The PDK used here is IHP SG13G2 with a modified .lib file: the timing, capacitance and power values were changed, while the .lef, .gds and wire RC files are unchanged. All results below are for the modified .lib, and differ from what the original PDK gives.

--- src/rtl/fib_pkg.sv ---
// Shared types and constants for the Fibonacci responder.
package fib_pkg;

   localparam int N_W   = 8;
   localparam int Y_W   = 32;
   localparam int CNT_W = 16;

   localparam int             FIB_MAX_N = 47;
   localparam logic [Y_W-1:0] FIB_SAT   = 32'hFFFF_FFFF;

   typedef enum logic [1:0] {
      IDLE = 2'd0,
      CALC = 2'd1,
      DONE = 2'd2
   } fib_state_t;

endpackage

--- src/rtl/fib_responder.sv ---
// Request/response Fibonacci calculator: one 32-bit adder iterated in CALC.
// Define FIB_MEMO_EN to keep the last result pair and answer n / n+1 in one edge.
module fib_responder
   import fib_pkg::*;
#(
   parameter int MAX_N = FIB_MAX_N
) (
   input  logic             clock,
   input  logic             reset_n,
   input  logic             req_valid,
   output logic             req_ready,
   input  logic [N_W-1:0]   req_n,
   output logic             rsp_valid,
   input  logic             rsp_ready,
   output logic [Y_W-1:0]   rsp_y,
   output logic             rsp_ovf,
   output logic [CNT_W-1:0] rsp_cnt
);

   fib_state_t         state, state_next;
   logic [Y_W-1:0]     a, b, sum, direct_y;
   logic [N_W-1:0]     count;
   logic               accept, is_ovf, is_direct, last_step, respond;

   assign sum       = a + b;
   assign accept    = req_valid && (state == IDLE);
   assign is_ovf    = req_n > N_W'(MAX_N);
   assign respond   = (state == DONE) && rsp_ready;
   // The accept edge is the first of n edges, so CALC ends one step early.
   assign last_step = (count == N_W'(2));

`ifdef FIB_MEMO_EN
   logic               memo_vld, memo_hit;
   logic [N_W-1:0]     memo_n, calc_n;
   logic [Y_W-1:0]     memo_y0, memo_y1;

   assign memo_hit  = memo_vld && !is_ovf &&
                      ((req_n == memo_n) || (req_n == memo_n + N_W'(1)));
   assign is_direct = is_ovf || (req_n <= N_W'(1)) || memo_hit;

   always_comb begin
      direct_y = Y_W'(req_n);
      if (is_ovf)
         direct_y = FIB_SAT;
      else if (memo_hit)
         direct_y = (req_n == memo_n) ? memo_y0 : memo_y1;
   end

   always_ff @(posedge clock or negedge reset_n) begin
      if (!reset_n) begin
         memo_vld <= 1'b0;
         memo_n   <= '0;
         calc_n   <= '0;
         memo_y0  <= '0;
         memo_y1  <= '0;
      end else begin
         if (accept)
            calc_n <= req_n;
         if ((state == CALC) && last_step) begin
            memo_vld <= 1'b1;
            memo_n   <= calc_n;
            memo_y0  <= sum;
            memo_y1  <= sum + b;
         end
      end
   end
`else
   assign is_direct = is_ovf || (req_n <= N_W'(1));

   always_comb begin
      direct_y = Y_W'(req_n);
      if (is_ovf)
         direct_y = FIB_SAT;
   end
`endif

   always_ff @(posedge clock or negedge reset_n) begin
      if (!reset_n)
         state <= IDLE;
      else
         state <= state_next;
   end

   always_comb begin
      state_next = state;
      case (state)
         IDLE:    if (accept) state_next = is_direct ? DONE : CALC;
         CALC:    if (last_step) state_next = DONE;
         DONE:    if (rsp_ready) state_next = IDLE;
         default: state_next = IDLE;
      endcase
   end

   always_comb begin
      req_ready = (state == IDLE);
      rsp_valid = (state == DONE);
   end

   always_ff @(posedge clock or negedge reset_n) begin
      if (!reset_n) begin
         a       <= '0;
         b       <= '0;
         count   <= '0;
         rsp_y   <= '0;
         rsp_ovf <= 1'b0;
         rsp_cnt <= '0;
      end else begin
         if (accept) begin
            rsp_ovf <= is_ovf;
            if (is_direct) begin
               rsp_y <= direct_y;
            end else begin
               a     <= '0;
               b     <= Y_W'(1);
               count <= req_n;
            end
         end else if (state == CALC) begin
            a     <= b;
            b     <= sum;
            count <= count - N_W'(1);
            if (last_step)
               rsp_y <= sum;
         end
         if (respond)
            rsp_cnt <= rsp_cnt + CNT_W'(1);
      end
   end

endmodule

--- config.mk ---
export PLATFORM = ihp-sg13g2
export DESIGN_NAME = fib_responder
export DESIGN_NICKNAME = d
export VERILOG_FILES = /design/src/rtl/fib_pkg.sv /design/src/rtl/fib_responder.sv
export SDC_FILE = /design/constraint.sdc
export NUM_CORES = 1
export LEC_CHECK = 0
export BUFFER_PORTS_ARGS = -buffer_cell sg13g2_buf_2
export CAP_MARGIN = 20
export CELL_PAD_IN_SITES_DETAIL_PLACEMENT = 0
export CELL_PAD_IN_SITES_GLOBAL_PLACEMENT = 1
export CORE_UTILIZATION = 51
export DETAILED_ROUTE_END_ITERATION = 8
export LIB_FILES = /design/modified/sg13g2_stdcell_typ_1p20V_25C.lib
export PLACE_DENSITY_LB_ADDON = 0.1
export SETUP_SLACK_MARGIN = 0.5
export SYNTH_ARGS = -nofsm -noshare
export SYNTH_HDL_FRONTEND = slang
export SYNTH_SLANG_ARGS = --single-unit
--- constraint.sdc ---
create_clock -name clock -period 4.2 [get_ports clock]
set_input_delay 0.21 -clock clock [delete_from_list [all_inputs] [get_ports clock]]
set_output_delay 0.21 -clock clock [all_outputs]
set_load 0.02 [all_outputs]
--- ihp-sg13g2_excerpts/config.mk ---
# From ihp-sg13g2/config.mk (excerpt)
# The design's config.mk overrides what is set with ?=.
export DONT_USE_CELLS += \
sg13g2_lgcp_1 \
sg13g2_sighold \
sg13g2_slgcp_1 \
sg13g2_dfrbp_2
export IO_PLACER_V ?= Metal2
export IO_PLACER_H ?= Metal3
export CORE_MARGIN ?= 17.5
export PLACE_DENSITY ?= 0.65
export MIN_ROUTING_LAYER    ?= Metal2
export MAX_ROUTING_LAYER    ?= Metal5
--- ihp-sg13g2_excerpts/tech.lef ---
# From ihp-sg13g2/lef/sg13g2_tech.lef (excerpt)
LAYER Metal2
  TYPE ROUTING ;
  DIRECTION VERTICAL ;
  PITCH 0.48 ;
  WIDTH 0.20 ;
END Metal2
LAYER Metal3
  TYPE ROUTING ;
  DIRECTION HORIZONTAL ;
  PITCH 0.42 ;
  WIDTH 0.20 ;
END Metal3
LAYER Metal4
  TYPE ROUTING ;
  DIRECTION VERTICAL ;
  PITCH 0.48 ;
  WIDTH 0.20 ;
END Metal4
LAYER Metal5
  TYPE ROUTING ;
  DIRECTION HORIZONTAL ;
  PITCH 0.42 ;
  WIDTH 0.20 ;
END Metal5
# From ihp-sg13g2/lef/sg13g2_stdcell.lef (excerpt)
SITE CoreSite
  CLASS CORE ;
  SIZE 0.48 BY 3.78 ;
END CoreSite
--- ihp-sg13g2_excerpts/setRC.tcl ---
# From ihp-sg13g2/setRC.tcl (excerpt)
# kohm/um and pF/um, for estimates until the routed wires are extracted.
set_layer_rc -layer Metal2 -resistance 2.53519E-03 -capacitance 1.69121E-04
set_layer_rc -layer Metal3 -resistance 1.54329E-03 -capacitance 1.82832E-04
set_layer_rc -layer Metal4 -resistance 6.31424E-04 -capacitance 1.66454E-04
set_layer_rc -layer Metal5 -resistance 6.84051E-04 -capacitance 8.57431E-05
set_wire_rc -signal -resistance 2.07259E-03 -capacitance 1.73072E-04
set_wire_rc -clock -resistance 2.48603E-03 -capacitance 1.44812E-04
--- ihp-sg13g2_excerpts/modified/cells.lib ---
/* Modified .lib (not the original IHP SG13G2 values) */
/* Excerpt of the modified library that the flow read. Cells: for some kinds of gate, the type with
   the most total area after synthesis of the first run. Some cells of the worst setup path after
   layout of the first run are included. Some of that path's arcs have their delay table, with only
   the index points near the path's slews and loads. Where several tables fit an arc's edges, the
   slowest sets its delay; tables that set no delay on this path are left out. Further tables are
   examples, with their first few index points only. Other cells, attributes and tables are omitted.
   */
/* /design/modified/sg13g2_stdcell_typ_1p20V_25C.lib (modified) */
library (sg13g2_stdcell_typ_1p20V_25C) {
  delay_model : table_lookup;
  capacitive_load_unit (1,pf);
  leakage_power_unit : "1pW";
  time_unit : "1ns";
  voltage_unit : "1V";
  nom_voltage : 1.2;
  power_lut_template (POWER_7x7ds1) {
    variable_1 : input_transition_time;
    variable_2 : total_output_net_capacitance;
  }
  lu_table_template (TIMING_DELAY_7x7ds1) {
    variable_1 : input_net_transition;
    variable_2 : total_output_net_capacitance;
  }
  power_lut_template (passive_POWER_7x1ds1) {
    variable_1 : input_transition_time;
  }
  cell (sg13g2_a21oi_1) {
    area : 9.072;
    pin (Y) {
      direction : "output";
      function : "!((A1*A2)+B1)";
      max_capacitance : 0.3;
      timing () {
        related_pin : "A1";
        timing_sense : negative_unate;
        timing_type : combinational;
        cell_rise (TIMING_DELAY_7x7ds1) {
          index_1 ("0.0186, 0.0966");
          index_2 ("0.001, 0.0234");
          values ( \
            "0.0300225, 0.11437", \
            "0.0464946, 0.135144" \
          );
        }
      }
    }
    pin (A1) {
      direction : "input";
      capacitance : 0.00235086;
      rise_capacitance : 0.00232902;
      fall_capacitance : 0.0023727;
    }
    pin (A2) {
      direction : "input";
      capacitance : 0.0023786;
      rise_capacitance : 0.00241474;
      fall_capacitance : 0.00234246;
    }
    pin (B1) {
      direction : "input";
      capacitance : 0.00224507;
      rise_capacitance : 0.00230006;
      fall_capacitance : 0.00219008;
    }
  }
  cell (sg13g2_a22oi_1) {
    area : 10.8486;
    cell_leakage_power : 190.245;
    pin (Y) {
      direction : "output";
      function : "!((A1*A2)+(B1*B2))";
      max_capacitance : 0.3;
    }
    pin (A1) {
      direction : "input";
      capacitance : 0.00242082;
      rise_capacitance : 0.00240284;
      fall_capacitance : 0.00243879;
    }
    pin (A2) {
      direction : "input";
      capacitance : 0.00241464;
      rise_capacitance : 0.00245471;
      fall_capacitance : 0.00237458;
    }
    pin (B1) {
      direction : "input";
      capacitance : 0.00236954;
      rise_capacitance : 0.00247654;
      fall_capacitance : 0.00226255;
    }
    pin (B2) {
      direction : "input";
      capacitance : 0.002352;
      rise_capacitance : 0.00240146;
      fall_capacitance : 0.00230256;
    }
  }
  cell (sg13g2_and2_1) {
    area : 9.072;
    cell_leakage_power : 345.401;
    pin (X) {
      direction : "output";
      function : "(A*B)";
      max_capacitance : 0.3;
    }
    pin (A) {
      direction : "input";
      capacitance : 0.00241543;
      rise_capacitance : 0.00241715;
      fall_capacitance : 0.0024137;
    }
    pin (B) {
      direction : "input";
      capacitance : 0.00240931;
      rise_capacitance : 0.00246002;
      fall_capacitance : 0.0023586;
    }
  }
  cell (sg13g2_and3_1) {
    area : 12.7008;
    pin (X) {
      direction : "output";
      function : "(A*B*C)";
      max_capacitance : 0.3;
      timing () {
        related_pin : "C";
        timing_sense : positive_unate;
        timing_type : combinational;
        cell_rise (TIMING_DELAY_7x7ds1) {
          index_1 ("0.0186, 0.0966");
          index_2 ("0.001, 0.0234, 0.039");
          values ( \
            "0.0895804, 0.155142, 0.193514", \
            "0.11484, 0.18097, 0.219257" \
          );
        }
      }
    }
    pin (A) {
      direction : "input";
      capacitance : 0.00240893;
      rise_capacitance : 0.00240217;
      fall_capacitance : 0.00241569;
    }
    pin (B) {
      direction : "input";
      capacitance : 0.00238869;
      rise_capacitance : 0.0024287;
      fall_capacitance : 0.00234868;
    }
    pin (C) {
      direction : "input";
      capacitance : 0.00239636;
      rise_capacitance : 0.00244778;
      fall_capacitance : 0.00234493;
    }
  }
  cell (sg13g2_buf_1) {
    area : 7.2576;
    cell_leakage_power : 236.078;
    pin (X) {
      direction : "output";
      function : "A";
      max_capacitance : 0.3;
      timing () {
        related_pin : "A";
        timing_sense : positive_unate;
        timing_type : combinational;
        cell_rise (TIMING_DELAY_7x7ds1) {
          index_1 ("0.0186, 0.0966, 0.174");
          index_2 ("0.001, 0.0234");
          values ( \
            "0.0313116, 0.0726485", \
            "0.0522738, 0.0940136", \
            "0.0653864, 0.107591" \
          );
        }
      }
    }
    pin (A) {
      direction : "input";
      capacitance : 0.00235393;
      rise_capacitance : 0.00238444;
      fall_capacitance : 0.00232341;
    }
  }
  cell (sg13g2_dfrbpq_1) {
    area : 48.9888;
    cell_leakage_power : 791.3;
    pin (Q) {
      direction : "output";
      function : "IQ";
      max_capacitance : 0.3;
      timing () {
        related_pin : "CLK";
        timing_sense : non_unate;
        timing_type : rising_edge;
        cell_rise (TIMING_DELAY_7x7ds1) {
          index_1 ("0.0186, 0.0966");
          index_2 ("0.001, 0.0234, 0.039");
          values ( \
            "0.123486, 0.175029, 0.209249", \
            "0.153168, 0.205165, 0.239476" \
          );
        }
      }
    }
    pin (CLK) {
      direction : "input";
      capacitance : 0.00243732;
      rise_capacitance : 0.00261303;
      fall_capacitance : 0.00223232;
      internal_power () {
        rise_power (passive_POWER_7x1ds1) {
          index_1 ("0.0186, 0.0966");
          values ( \
            "0.015576, 0.0150313" \
          );
        }
      }
    }
    pin (D) {
      direction : "input";
      capacitance : 0.00124927;
      rise_capacitance : 0.00124039;
      fall_capacitance : 0.00125815;
    }
    pin (RESET_B) {
      direction : "input";
      capacitance : 0.00447626;
      rise_capacitance : 0.004485;
      fall_capacitance : 0.00446897;
    }
    ff (IQ,IQN) {
      clear : "RESET_B'";
      clocked_on : "CLK";
      next_state : "D";
    }
  }
  cell (sg13g2_inv_1) {
    area : 5.4432;
    cell_leakage_power : 149.318;
    pin (Y) {
      direction : "output";
      function : "!(A)";
      max_capacitance : 0.3;
      timing () {
        related_pin : "A";
        timing_sense : negative_unate;
        timing_type : combinational;
        cell_rise (TIMING_DELAY_7x7ds1) {
          index_1 ("0.0186, 0.0966, 0.174");
          index_2 ("0.001, 0.0234, 0.039");
          values ( \
            "0.0125445, 0.0517871, 0.0781636", \
            "0.0242984, 0.0777012, 0.105129", \
            "0.0301702, 0.0982283, 0.128855" \
          );
        }
      }
    }
    pin (A) {
      direction : "input";
      capacitance : 0.00223661;
      rise_capacitance : 0.00227698;
      fall_capacitance : 0.00219625;
    }
  }
  cell (sg13g2_mux2_1) {
    area : 18.144;
    cell_leakage_power : 396.606;
    pin (X) {
      direction : "output";
      function : "(!S*A0)+(S*A1)";
      max_capacitance : 0.3;
      timing () {
        related_pin : "S";
        timing_sense : negative_unate;
        timing_type : combinational;
        when : "(A0 * !A1)";
        cell_fall (TIMING_DELAY_7x7ds1) {
          index_1 ("0.0966, 0.174");
          index_2 ("0.001, 0.0234");
          values ( \
            "0.151353, 0.209437", \
            "0.170074, 0.228055" \
          );
        }
      }
    }
    pin (A0) {
      direction : "input";
      capacitance : 0.00297519;
      rise_capacitance : 0.00302062;
      fall_capacitance : 0.00292975;
    }
    pin (A1) {
      direction : "input";
      capacitance : 0.00308653;
      rise_capacitance : 0.00313178;
      fall_capacitance : 0.00304128;
    }
    pin (S) {
      direction : "input";
      capacitance : 0.00540383;
      rise_capacitance : 0.00545335;
      fall_capacitance : 0.00535431;
    }
  }
  cell (sg13g2_nand2_1) {
    area : 7.2576;
    cell_leakage_power : 105.619;
    pin (Y) {
      direction : "output";
      function : "!(A*B)";
      max_capacitance : 0.3;
    }
    pin (A) {
      direction : "input";
      capacitance : 0.00274163;
      rise_capacitance : 0.00278126;
      fall_capacitance : 0.00270201;
    }
    pin (B) {
      direction : "input";
      capacitance : 0.00282921;
      rise_capacitance : 0.00294123;
      fall_capacitance : 0.00271719;
    }
  }
  cell (sg13g2_nand4_1) {
    area : 10.8864;
    pin (Y) {
      direction : "output";
      function : "!(A*B*C*D)";
      max_capacitance : 0.3;
      timing () {
        related_pin : "C";
        timing_sense : negative_unate;
        timing_type : combinational;
        cell_rise (TIMING_DELAY_7x7ds1) {
          index_1 ("0.0186, 0.0966");
          index_2 ("0.001, 0.0234, 0.039");
          values ( \
            "0.0210525, 0.0616603, 0.0891141", \
            "0.0407547, 0.089203, 0.117213" \
          );
        }
      }
    }
    pin (A) {
      direction : "input";
      capacitance : 0.00272748;
      rise_capacitance : 0.00275735;
      fall_capacitance : 0.0026976;
    }
    pin (B) {
      direction : "input";
      capacitance : 0.00285982;
      rise_capacitance : 0.00295163;
      fall_capacitance : 0.00276801;
    }
    pin (C) {
      direction : "input";
      capacitance : 0.00287762;
      rise_capacitance : 0.0029815;
      fall_capacitance : 0.00277373;
    }
    pin (D) {
      direction : "input";
      capacitance : 0.00284937;
      rise_capacitance : 0.00296521;
      fall_capacitance : 0.00273355;
    }
  }
  cell (sg13g2_nor2_1) {
    area : 7.2576;
    cell_leakage_power : 156.725;
    pin (Y) {
      direction : "output";
      function : "!(A+B)";
      max_capacitance : 0.3;
    }
    pin (A) {
      direction : "input";
      capacitance : 0.00273661;
      rise_capacitance : 0.00271096;
      fall_capacitance : 0.00276226;
    }
    pin (B) {
      direction : "input";
      capacitance : 0.00262715;
      rise_capacitance : 0.00269349;
      fall_capacitance : 0.00256081;
    }
  }
  cell (sg13g2_nor3_1) {
    area : 9.072;
    pin (Y) {
      direction : "output";
      function : "!(A+B+C)";
      max_capacitance : 0.3;
      timing () {
        related_pin : "B";
        timing_sense : negative_unate;
        timing_type : combinational;
        cell_rise (TIMING_DELAY_7x7ds1) {
          index_1 ("0.0186, 0.0966");
          index_2 ("0.0234, 0.039");
          values ( \
            "0.162099, 0.244157", \
            "0.179336, 0.261616" \
          );
        }
      }
    }
    pin (A) {
      direction : "input";
      capacitance : 0.00270988;
      rise_capacitance : 0.00267312;
      fall_capacitance : 0.00274664;
    }
    pin (B) {
      direction : "input";
      capacitance : 0.00272003;
      rise_capacitance : 0.00271139;
      fall_capacitance : 0.00272869;
    }
    pin (C) {
      direction : "input";
      capacitance : 0.00260888;
      rise_capacitance : 0.00267856;
      fall_capacitance : 0.00253921;
    }
  }
  cell (sg13g2_o21ai_1) {
    area : 9.072;
    cell_leakage_power : 167.165;
    pin (Y) {
      direction : "output";
      function : "!((A1+A2)*B1)";
      max_capacitance : 0.3;
      timing () {
        related_pin : "A1";
        timing_sense : negative_unate;
        timing_type : combinational;
        cell_rise (TIMING_DELAY_7x7ds1) {
          index_1 ("0.0186, 0.0966");
          index_2 ("0.001, 0.0234, 0.039");
          values ( \
            "0.0334207, 0.111813, 0.165492", \
            "0.0476741, 0.128016, 0.181836" \
          );
        }
      }
      internal_power () {
        related_pin : "B1";
        rise_power (POWER_7x7ds1) {
          index_1 ("0.0186, 0.0966");
          index_2 ("0.001, 0.0234");
          values ( \
            "0.00231303, 0.00301445", \
            "0.00210356, 0.00269209" \
          );
        }
      }
    }
    pin (A1) {
      direction : "input";
      capacitance : 0.00286582;
      rise_capacitance : 0.00294455;
      fall_capacitance : 0.00278708;
    }
    pin (A2) {
      direction : "input";
      capacitance : 0.00283951;
      rise_capacitance : 0.00299841;
      fall_capacitance : 0.00268061;
    }
    pin (B1) {
      direction : "input";
      capacitance : 0.00272819;
      rise_capacitance : 0.00280468;
      fall_capacitance : 0.00265169;
    }
  }
  cell (sg13g2_or2_1) {
    area : 9.072;
    cell_leakage_power : 201.066;
    pin (X) {
      direction : "output";
      function : "(A+B)";
      max_capacitance : 0.3;
      timing () {
        related_pin : "A";
        timing_sense : positive_unate;
        timing_type : combinational;
        cell_rise (TIMING_DELAY_7x7ds1) {
          index_1 ("0.0186, 0.0966, 0.174");
          index_2 ("0.001, 0.0234");
          values ( \
            "0.0462207, 0.10032", \
            "0.0766949, 0.131223", \
            "0.0963475, 0.151588" \
          );
        }
      }
    }
    pin (A) {
      direction : "input";
      capacitance : 0.00251812;
      rise_capacitance : 0.00250849;
      fall_capacitance : 0.00252775;
    }
    pin (B) {
      direction : "input";
      capacitance : 0.00234306;
      rise_capacitance : 0.00239594;
      fall_capacitance : 0.00229018;
    }
  }
  cell (sg13g2_xnor2_1) {
    area : 14.5152;
    cell_leakage_power : 309.68;
    pin (Y) {
      direction : "output";
      function : "!(A^B)";
      max_capacitance : 0.3;
      internal_power () {
        related_pin : "B";
        rise_power (POWER_7x7ds1) {
          index_1 ("0.0186, 0.0966, 0.174");
          index_2 ("0.001, 0.0234, 0.039");
          values ( \
            "0.0108979, 0.0108526, 0.0106053", \
            "0.0104359, 0.0106519, 0.0105994", \
            "0.0104436, 0.010671, 0.0105957" \
          );
        }
      }
    }
    pin (A) {
      direction : "input";
      capacitance : 0.00455365;
      rise_capacitance : 0.00458053;
      fall_capacitance : 0.00452677;
    }
    pin (B) {
      direction : "input";
      capacitance : 0.00412153;
      rise_capacitance : 0.00413878;
      fall_capacitance : 0.00410428;
    }
  }
  cell (sg13g2_xor2_1) {
    area : 14.5152;
    pin (X) {
      direction : "output";
      function : "(A^B)";
      max_capacitance : 0.3;
      timing () {
        related_pin : "B";
        timing_sense : non_unate;
        timing_type : combinational;
        cell_rise (TIMING_DELAY_7x7ds1) {
          index_1 ("0.0186, 0.0966, 0.174");
          index_2 ("0.001, 0.0234");
          values ( \
            "0.0403074, 0.146494", \
            "0.0613666, 0.172238", \
            "0.0734127, 0.193954" \
          );
        }
      }
    }
    pin (A) {
      direction : "input";
      capacitance : 0.00465367;
      rise_capacitance : 0.00470906;
      fall_capacitance : 0.00459827;
    }
    pin (B) {
      direction : "input";
      capacitance : 0.00415984;
      rise_capacitance : 0.00422558;
      fall_capacitance : 0.0040941;
    }
  }
}
# results with the modified .lib
-- Cells and area after synthesis of the first run, for the excerpt's cell types
- instances and area (cell type ; count ; area of all instances (sq um)):
    dfrbpq_1 ; 123 ; 6025.6
    o21ai_1 ; 88 ; 798.3
    xnor2_1 ; 52 ; 754.8
    a22oi_1 ; 62 ; 672.6
    nand2_1 ; 87 ; 631.4
    inv_1 ; 80 ; 435.5
    a21oi_1 ; 45 ; 408.2
    nor2_1 ; 47 ; 341.1
    xor2_1 ; 23 ; 333.8
    buf_1 ; 43 ; 312.1
    and2_1 ; 18 ; 163.3
    nor3_1 ; 12 ; 108.9
    or2_1 ; 10 ; 90.7
    and3_1 ; 7 ; 88.9
    nand4_1 ; 8 ; 87.1
    mux2_1 ; 1 ; 18.1
    other types (18) ; 79 ; 896.3
    total ; 785 ; 12166.8

-- Worst setup path after layout of the first run, arc by arc
With extracted wires. A load is pins plus wire; the timer also models wire resistance, so a delay can differ from the table's value at that load.
- path type: reg-to-reg
- clock arrival at the launching flip-flop: 0.2128 ns
- arcs (cell type ; timing arc ; edges ; wire delay to the input (ns) ; slew at the input (ns) ; load (pF) ; cell delay (ns)):
    dfrbpq_1 ; CLK->Q ; rise->rise ; 0.0000 ; 0.0144 ; 0.0234 ; 0.1732
    and3_1 ; C->X ; rise->rise ; 0.0001 ; 0.0796 ; 0.0056 ; 0.1228
    a221oi_1 ; C1->Y ; rise->fall ; 0.0000 ; 0.0363 ; 0.0041 ; 0.0247
    nor3_1 ; B->Y ; fall->rise ; 0.0000 ; 0.0489 ; 0.0326 ; 0.2172
    nand3b_1 ; B->Y ; rise->fall ; 0.0006 ; 0.2572 ; 0.0050 ; 0.0892
    nand4_1 ; C->Y ; fall->rise ; 0.0000 ; 0.0592 ; 0.0070 ; 0.0433
    nand4_1 ; A->Y ; rise->fall ; 0.0000 ; 0.0363 ; 0.0110 ; 0.0903
    a21oi_1 ; A1->Y ; fall->rise ; 0.0001 ; 0.0951 ; 0.0040 ; 0.0579
    a22oi_1 ; A2->Y ; rise->fall ; 0.0000 ; 0.0375 ; 0.0236 ; 0.0977
    a21oi_2 ; A1->Y ; fall->rise ; 0.0007 ; 0.0995 ; 0.0163 ; 0.0741
    a221oi_1 ; B2->Y ; rise->fall ; 0.0001 ; 0.0586 ; 0.0151 ; 0.0815
    a21o_1 ; A1->X ; fall->fall ; 0.0002 ; 0.0837 ; 0.0095 ; 0.0903
    a21o_2 ; A2->X ; fall->fall ; 0.0001 ; 0.0288 ; 0.0084 ; 0.0911
    xor2_1 ; B->X ; fall->rise ; 0.0000 ; 0.0242 ; 0.0156 ; 0.1110
    mux2_1 ; S->X ; rise->fall ; 0.0002 ; 0.1215 ; 0.0039 ; 0.1650
    nand2_1 ; A->Y ; fall->rise ; 0.0000 ; 0.0330 ; 0.0016 ; 0.0179
- arrival: 1.7623 ns
- data required time: 4.3268 ns
- slack: 2.5645 ns

# results with the modified .lib
==> impl_metrics.ini, run 1 <==
[run_status]
status = finished, violations left
violations = max-fanout violations

[global_route]
grt_remaining_overflow = 0
antenna_found_initial = 0
grtUsageTotal = 0.0885
grt_max_degree = 17
grt_pass1_wl_mm = 37.4
grt_pass1_vias = 5898

[synth]
yosys_warnings = 1
syn-num-nets = 797
syn_inst = 785
synth.distinct_cells = 34
netlist_area_um2 = 12200
synthDominantCellAreaShare = 0.495
ys_seq_area_frac = 0.495
ys_ff_latch = 123
avgSynthCellArea_um2 = 15.5
synth_top_cell_by_area = dfrbpq_1
synthTopCellsByArea = dfrbpq_1 (50%), o21ai_1 (6.6%), xnor2_1 (6.2%)

[clock_network]
cts_root_buf = buf_8
cts_setup_buffers = 0
tritoncts = done
clock-sinks = 123
clk_pin_slew_ps = 10
cts_htree_levels = 5
cts_made_buffers = 49
ctsResizeCount = 0
hold_buffers = 0
clk_latency_ps = 230
cts_max_path_buffers = 3

[sta]
max_freq_mhz = 611
hold_violations = 0
skew_ps = 14.9
relSlewSlack = 0.897
drv_fanout = 1
post-route-min-period_ps = 1640
worst_pin_slew_ps = 257
setup_viol = 0
min_period_over_period = 0.389
fin_setup_tns_ps = 0
rsz0062_at_grt = no
slew_viol_final = 0
fin_ws_ps = 2560

[setup_path]
worst_ep_arrival_time_ps = 1760
worstSetupPathType = reg -> reg
cp_top_family = simple AND/OR/NAND/NOR gates
crit_buf_inv = 0
critPathMaxStageDelay_ps = 220
cp-start-kind = register
cp_cell_sequence = and3_1 -> a221oi_1 -> nor3_1 -> nand3b_1 -> nand4_1 -> nand4_1 -> a21oi_1 -> a22oi_1 -> a21oi_2 -> a221oi_1 -> a21o_1 -> a21o_2 -> xor2_1 -> mux2_1 -> nand2_1
end_kind = register
crit_slowest_cell = nor3_1
cp_max_fo = 6
worstPathRequired_ps = 4330

[drt]
drt_wl_total_mm = 23.1
wl_metal2_mm = 12.1
drt-pass1-iter-count = 6
drt_iter0_drc = 269
wire_per_inst_um = 25.3
wl_metal4_um = 421
post-route-drc-count = 0
vias = 5760
via_per_inst = 6.30
wl_metal3_mm = 10.6
antenna_left = 0

[floorplan]
rows = 40
dieWidth_um = 189
start_util = 0.522
io_pins = 63
die_h_um = 189
core_area_um2 = 23300
taps = 0
dieArea_um2 = 35900

[run]
max_cap_violations = 0

[placed_design]
dp_slack_ps = 2590
portBuffers = 62
hpwlAfterDp_mm = 17.2
place_congestion = 0.502

[cells_and_area]
fin_nets = 924
layout-drive-gt1-share = 0.134
area_growth_pct = 17.9
fill_cells = 1239
diodes = 0
fin_util = 0.616

[pwr]
p_leak_nw = 1250
ir_drop_mv = 15.5
powerDensity_nw_per_um2 = 446

[worst_hold_path]
hp-class = in -> async
==> report_power, final <==
group | switching, mW | internal (mW) | total, mW
Clock | 0.449 | 1.43 | 1.88
Combinational | 0.685 | 0.634 | 1.32
Sequential | 0.204 | 2.99 | 3.20
==> stage by stage <==
| stage | cell area [um^2] | power, mW | std cells | hold WS, ps |
|---|---|---|---|---|
| 2_1_floorplan | 12200 | 4.09 | 785 | 184 |
| 3_3_place_gp | 12800 | 4.49 | 861 | 191 |
| 3_5_place_dp | 12800 | 4.53 | 861 | 198 |
| 4_1_cts | 14400 | 6.42 | 915 | 106 |
| 5_1_grt | 14400 | 6.65 | 915 | 133 |
| 6_report | 14400 | 6.40 | 915 | 130 |
==> worst reg2reg max path, stage delays in order, from the launching register on <==
cell and delay [ps]:
dfrbpq_1 170, and3_1 120, a221oi_1 20, nor3_1 220, nand3b_1 90, nand4_1 40, nand4_1 90, a21oi_1 60
a22oi_1 100, a21oi_2 70, a221oi_1 80, a21o_1 90, a21o_2 90, xor2_1 110, mux2_1 170, nand2_1 20
==> layout by cell type (no fill, tap or decap) <==
master / Yosys / layout
a21oi_1: 45 / 45
nor3_1: 12 / 12
nor2_1: 47 / 47
or2_1: 10 / 10
nor2_2: 1 / 1
nand4_1: 8 / 8
buf_8: 0 / 33
or3_1: 2 / 2
nor4_1: 2 / 2
or3_2: 2 / 2
nand3_1: 21 / 21
buf_16: 0 / 16
o21ai_1: 88 / 88
buf_1: 43 / 63
and3_1: 7 / 7
or4_1: 1 / 1
a21oi_2: 1 / 1
mux2_1: 1 / 1
nor4_2: 1 / 1
a22oi_1: 62 / 62
nand3b_1: 1 / 1
or2_2: 1 / 1
nand2_1: 87 / 87
and4_1: 1 / 1
nor2b_1: 6 / 6
nand2b_1: 9 / 9
a21o_2: 1 / 1
inv_1: 80 / 80
dfrbpq_1: 123 / 123
a221oi_1: 6 / 6
xor2_1: 23 / 23
a21o_1: 17 / 17
xnor2_1: 52 / 52
buf_2: 2 / 67
and2_1: 18 / 18
==> synth_stat cells, drive strengths merged <==
master	instances
or3	4
nor2b	6
o21ai	88
nand4	8
nor2	48
nand2b	9
or2	11
nand3b	1
xor2	23
a21oi	46
a22oi	62
nand3	21
and2	18
a21o	18
mux2	1
and4	1
a221oi	6
xnor2	52
buf	49
inv	80
dfrbpq	123
and3	7
nor3	12
nor4	3
or4	1
nand2	87
==> path summary, 6_finish.rpt <==
kind	startpoint	endpoint	slack [ps]	depth (start not counted)
max	b[0]	rsp_y[30]	2560	15
min	reset_n	rsp_cnt[3]	130	1
max reg2reg	b[0]	rsp_y[30]	2560	15
min reg2reg	rsp_y[2]	rsp_y[2]	200	2
max in group asynchronous	reset_n	rsp_y[16]	3400	6
min in group clock	req_n[6]	count[6]	130	3
==> routing by layer <==
| metal | vias to the layer above | track usage | share of wire |
|---|---|---|---|
| Metal3 | 87 | 0.145 | 0.46 |
| Metal2 | 2677 | 0.216 | 0.52 |
| Metal5 | - | 0 | 0 |
| Metal1 | 2996 | - | - |
| Metal4 | 0 | 0.000373 | 0.018 |
==> area by class of cell <==
type	count	area, um^2	share of cell area
clock buffer	54	1550	0.108
timing repair buffer	125	1020	0.0711
sequential	123	6030	0.420
inverter	80	435	0.0303
multi-input combinational	533	5320	0.371
==> state kept, by name, summed over array words and instances (netlist names) <==
signal   cells
rsp_cnt     16
count        8
rsp_y       32
state        2
rsp_ovf      1
a           32
b           32
==> kinds of logic (layout without fill, tap and decap cells) <==
family,after synthesis,after routing,share of synthesized area
simple gates,237,237,0.164
compound gates,220,220,0.182
buf+inv,129,259,0.0677
flops,123,123,0.495
xor+xnor,75,75,0.0895
mux,1,1,0.00149
Power figures use the tool's default switching activity.
==> run 2: changes to the inputs <==
--- a/config.mk
+++ b/config.mk
@@ -9,7 +9,7 @@
 export CAP_MARGIN = 20
 export CELL_PAD_IN_SITES_DETAIL_PLACEMENT = 0
 export CELL_PAD_IN_SITES_GLOBAL_PLACEMENT = 1
-export CORE_UTILIZATION = 51
+export CORE_UTILIZATION = 48
 export DETAILED_ROUTE_END_ITERATION = 8
 export LIB_FILES = /design/modified/sg13g2_stdcell_typ_1p20V_25C.lib
 export PLACE_DENSITY_LB_ADDON = 0.1
==> constraint.sdc (replaced) <==
create_clock -name clock -period 1.7 [get_ports clock]
set_input_delay 0.085 -clock clock [delete_from_list [all_inputs] [get_ports clock]]
set_output_delay 0.085 -clock clock [all_outputs]
set_load 0.02 [all_outputs]
# results with the modified .lib
==> run 2 against run 1 <==
Compared with the run above: the flow still finishes with violations (max-fanout violations); non-clock buffer count is 171 higher; clock power is 150% higher; via count is 15% higher; cell count is 19% higher.
==> impl_metrics.ini, run 2 (synthesized netlist as in run 1, its figures left out) <==
[run_status]
status = finished, violations left
violations = max-fanout violations

[sta]
skew_ps = 7.44
worst_pin_slew_ps = 156
relSlewSlack = 0.938
max_freq_mhz = 626
rsz0062_at_grt = yes
fin_setup_tns_ps = 0
drv_fanout = 1
min_period_over_period = 0.939
post-route-min-period_ps = 1600
setup_viol = 0
hold_violations = 0
slew_viol_final = 0
hold_ws_ps = 10.4

[drt]
wl_metal3_mm = 11.2
via_per_inst = 6.10
drt_wl_total_mm = 26.6
vias = 6632
post-route-drc-count = 0
wire_per_inst_um = 24.5
top_layer = Metal5
antenna_left = 0
drt_iter0_drc = 355
wl_metal4_mm = 1.48
wl_metal2_mm = 13.9
drt-pass1-iter-count = 5

[floorplan]
core_area_um2 = 24600
die_h_um = 194
rows = 41
taps = 0
io_pins = 63
dieWidth_um = 194
start_util = 0.494
dieArea_um2 = 37700

[global_route]
grt_pass1_wl_mm = 42.1
grt_pass1_vias = 6767
grtUsageTotal = 0.0951
grt_remaining_overflow = 0
antenna_found_initial = 0
grt_max_degree = 17

[pwr]
p_leak_nw = 1280
ir_drop_mv = 12.6
power.share.clock = 0.272
finalPower_mw = 17.0
intPower_mw = 13.3
combPwrFrac = 0.261
powerDensity_nw_per_um2 = 1070
swShare = 0.219
switchingPower_mw = 3.72
seqPwrFrac = 0.466

[setup_path]
critPathMaxStageDelay_ps = 150
end_kind = register
r2r-start = b[4]
cp_top_family = buffers and inverters
cp_num_cells = 28
worstRegToRegCells = 28
cp-start-kind = register
worst_ep_arrival_time_ps = 1710
timing.rr.end = b[4]
crit_buf_inv = 24
reg2reg_slack_ps = 100
crit_slowest_cell = dfrbpq_2
cp_max_fo = 5
worstSetupPathType = reg -> reg
worstPathRequired_ps = 1820

[run]
max_cap_violations = 0

[cells_and_area]
diodes = 0
final_common_cell = buf_1
final_cell_count_no_fill = 1087
layout_common_cells = buf_1 (187), buf_2 (106), dfrbpq_1 (96), o21ai_1 (88)
area_growth_pct = 31.0
fin_util = 0.647
fin_nets = 1095
reg.largest.list = a (32), b (32), rsp_y (32)
layout-drive-gt1-share = 0.207

[placed_design]
portBuffers = 62
hpwlAfterDp_mm = 17.3
placed_cells = 860
place_congestion = 0.506

[clock_network]
cts_max_path_buffers = 3
clock-sinks = 123
cts_htree_levels = 5
cts_root_buf = buf_8
clk_latency_ps = 220
clk_pin_slew_ps = 10
cts_made_buffers = 49
tritoncts = done

[worst_hold_path]
hold_depth = 3
hp-class = in -> reg
min-delay-start = req_n[0]
whs_endpoint = count[0]
==> run 2: cell count changes in the layout (fill, tap and decap cells not counted), sizes merged <==
cell         previous run  this run
dlygate4sd3             0         6
inv                    80        81
buf                   179       344
==> run 2: area by class of cell <==
| cell class | count | area, um^2 |
|---|---|---|
| Timing Repair Buffer | 296 | 2420 |
| Fill cell | 1235 | 8680 |
| Sequential cell | 123 | 6070 |
| Multi-Input combinational cell | 533 | 5460 |
| Clock inverter | 1 | 5.44 |
| Clock buffer | 54 | 1550 |
| Inverter | 80 | 435 |
==> run 2: worst max path at each step <==
stage | start | to | slack, ps
finish | b[4] | b[4] | 100
global route | b[4] | b[4] | 60
floorplan | b[8] | rsp_y[30] | 350
detailed placement | a[17] | rsp_y[30] | 90
global placement | a[17] | rsp_y[30] | 180
CTS | a[13] | rsp_y[30] | 300
==> run 2: worst min-delay path: cells and delay by family <==
kind                   cells  cell delay (ps)
AOI/OAI and AO/OA          1               40
buffers and inverters      1               40
and+or+nand+nor            1               40
==> run 2: power groups by stage <==
stage | Combinational, mW | Sequential (mW) | Clock (mW)
3_3_place_gp | 3.25 | 7.88 | 0
6_report | 4.45 | 7.93 | 4.63
4_1_cts | 3.98 | 7.92 | 4.66
3_5_place_dp | 3.27 | 7.93 | 0
5_1_grt | 4.85 | 8.02 | 4.82
2_1_floorplan | 2.15 | 7.99 | 0
==> run 2: metal layers <==
metal,track usage,vias up
Metal1,-,3345
Metal2,0.236,3057
Metal3,0.148,228
Metal4,0.00603,2
Metal5,0,-
==> run 2: what timing repair did <==
action | CTS | global route
hold endpoints to repair | 9 | 0
hold buffers | 6 | 0
pin swaps | 36 | 50
endpoints found under the setup margin | 38 | 60
setup buffers | 131 | 35
resized for setup | 42 | 52
==> run 2: metrics by stage <==
stage / setup slack (ps) / instance area, um^2
floorplan: 354 / 12200
global placement: 180 / 12800
detailed placement: 85.2 / 12800
CTS: 303 / 15500
global route: 55.2 / 15900
finish: 104 / 15900
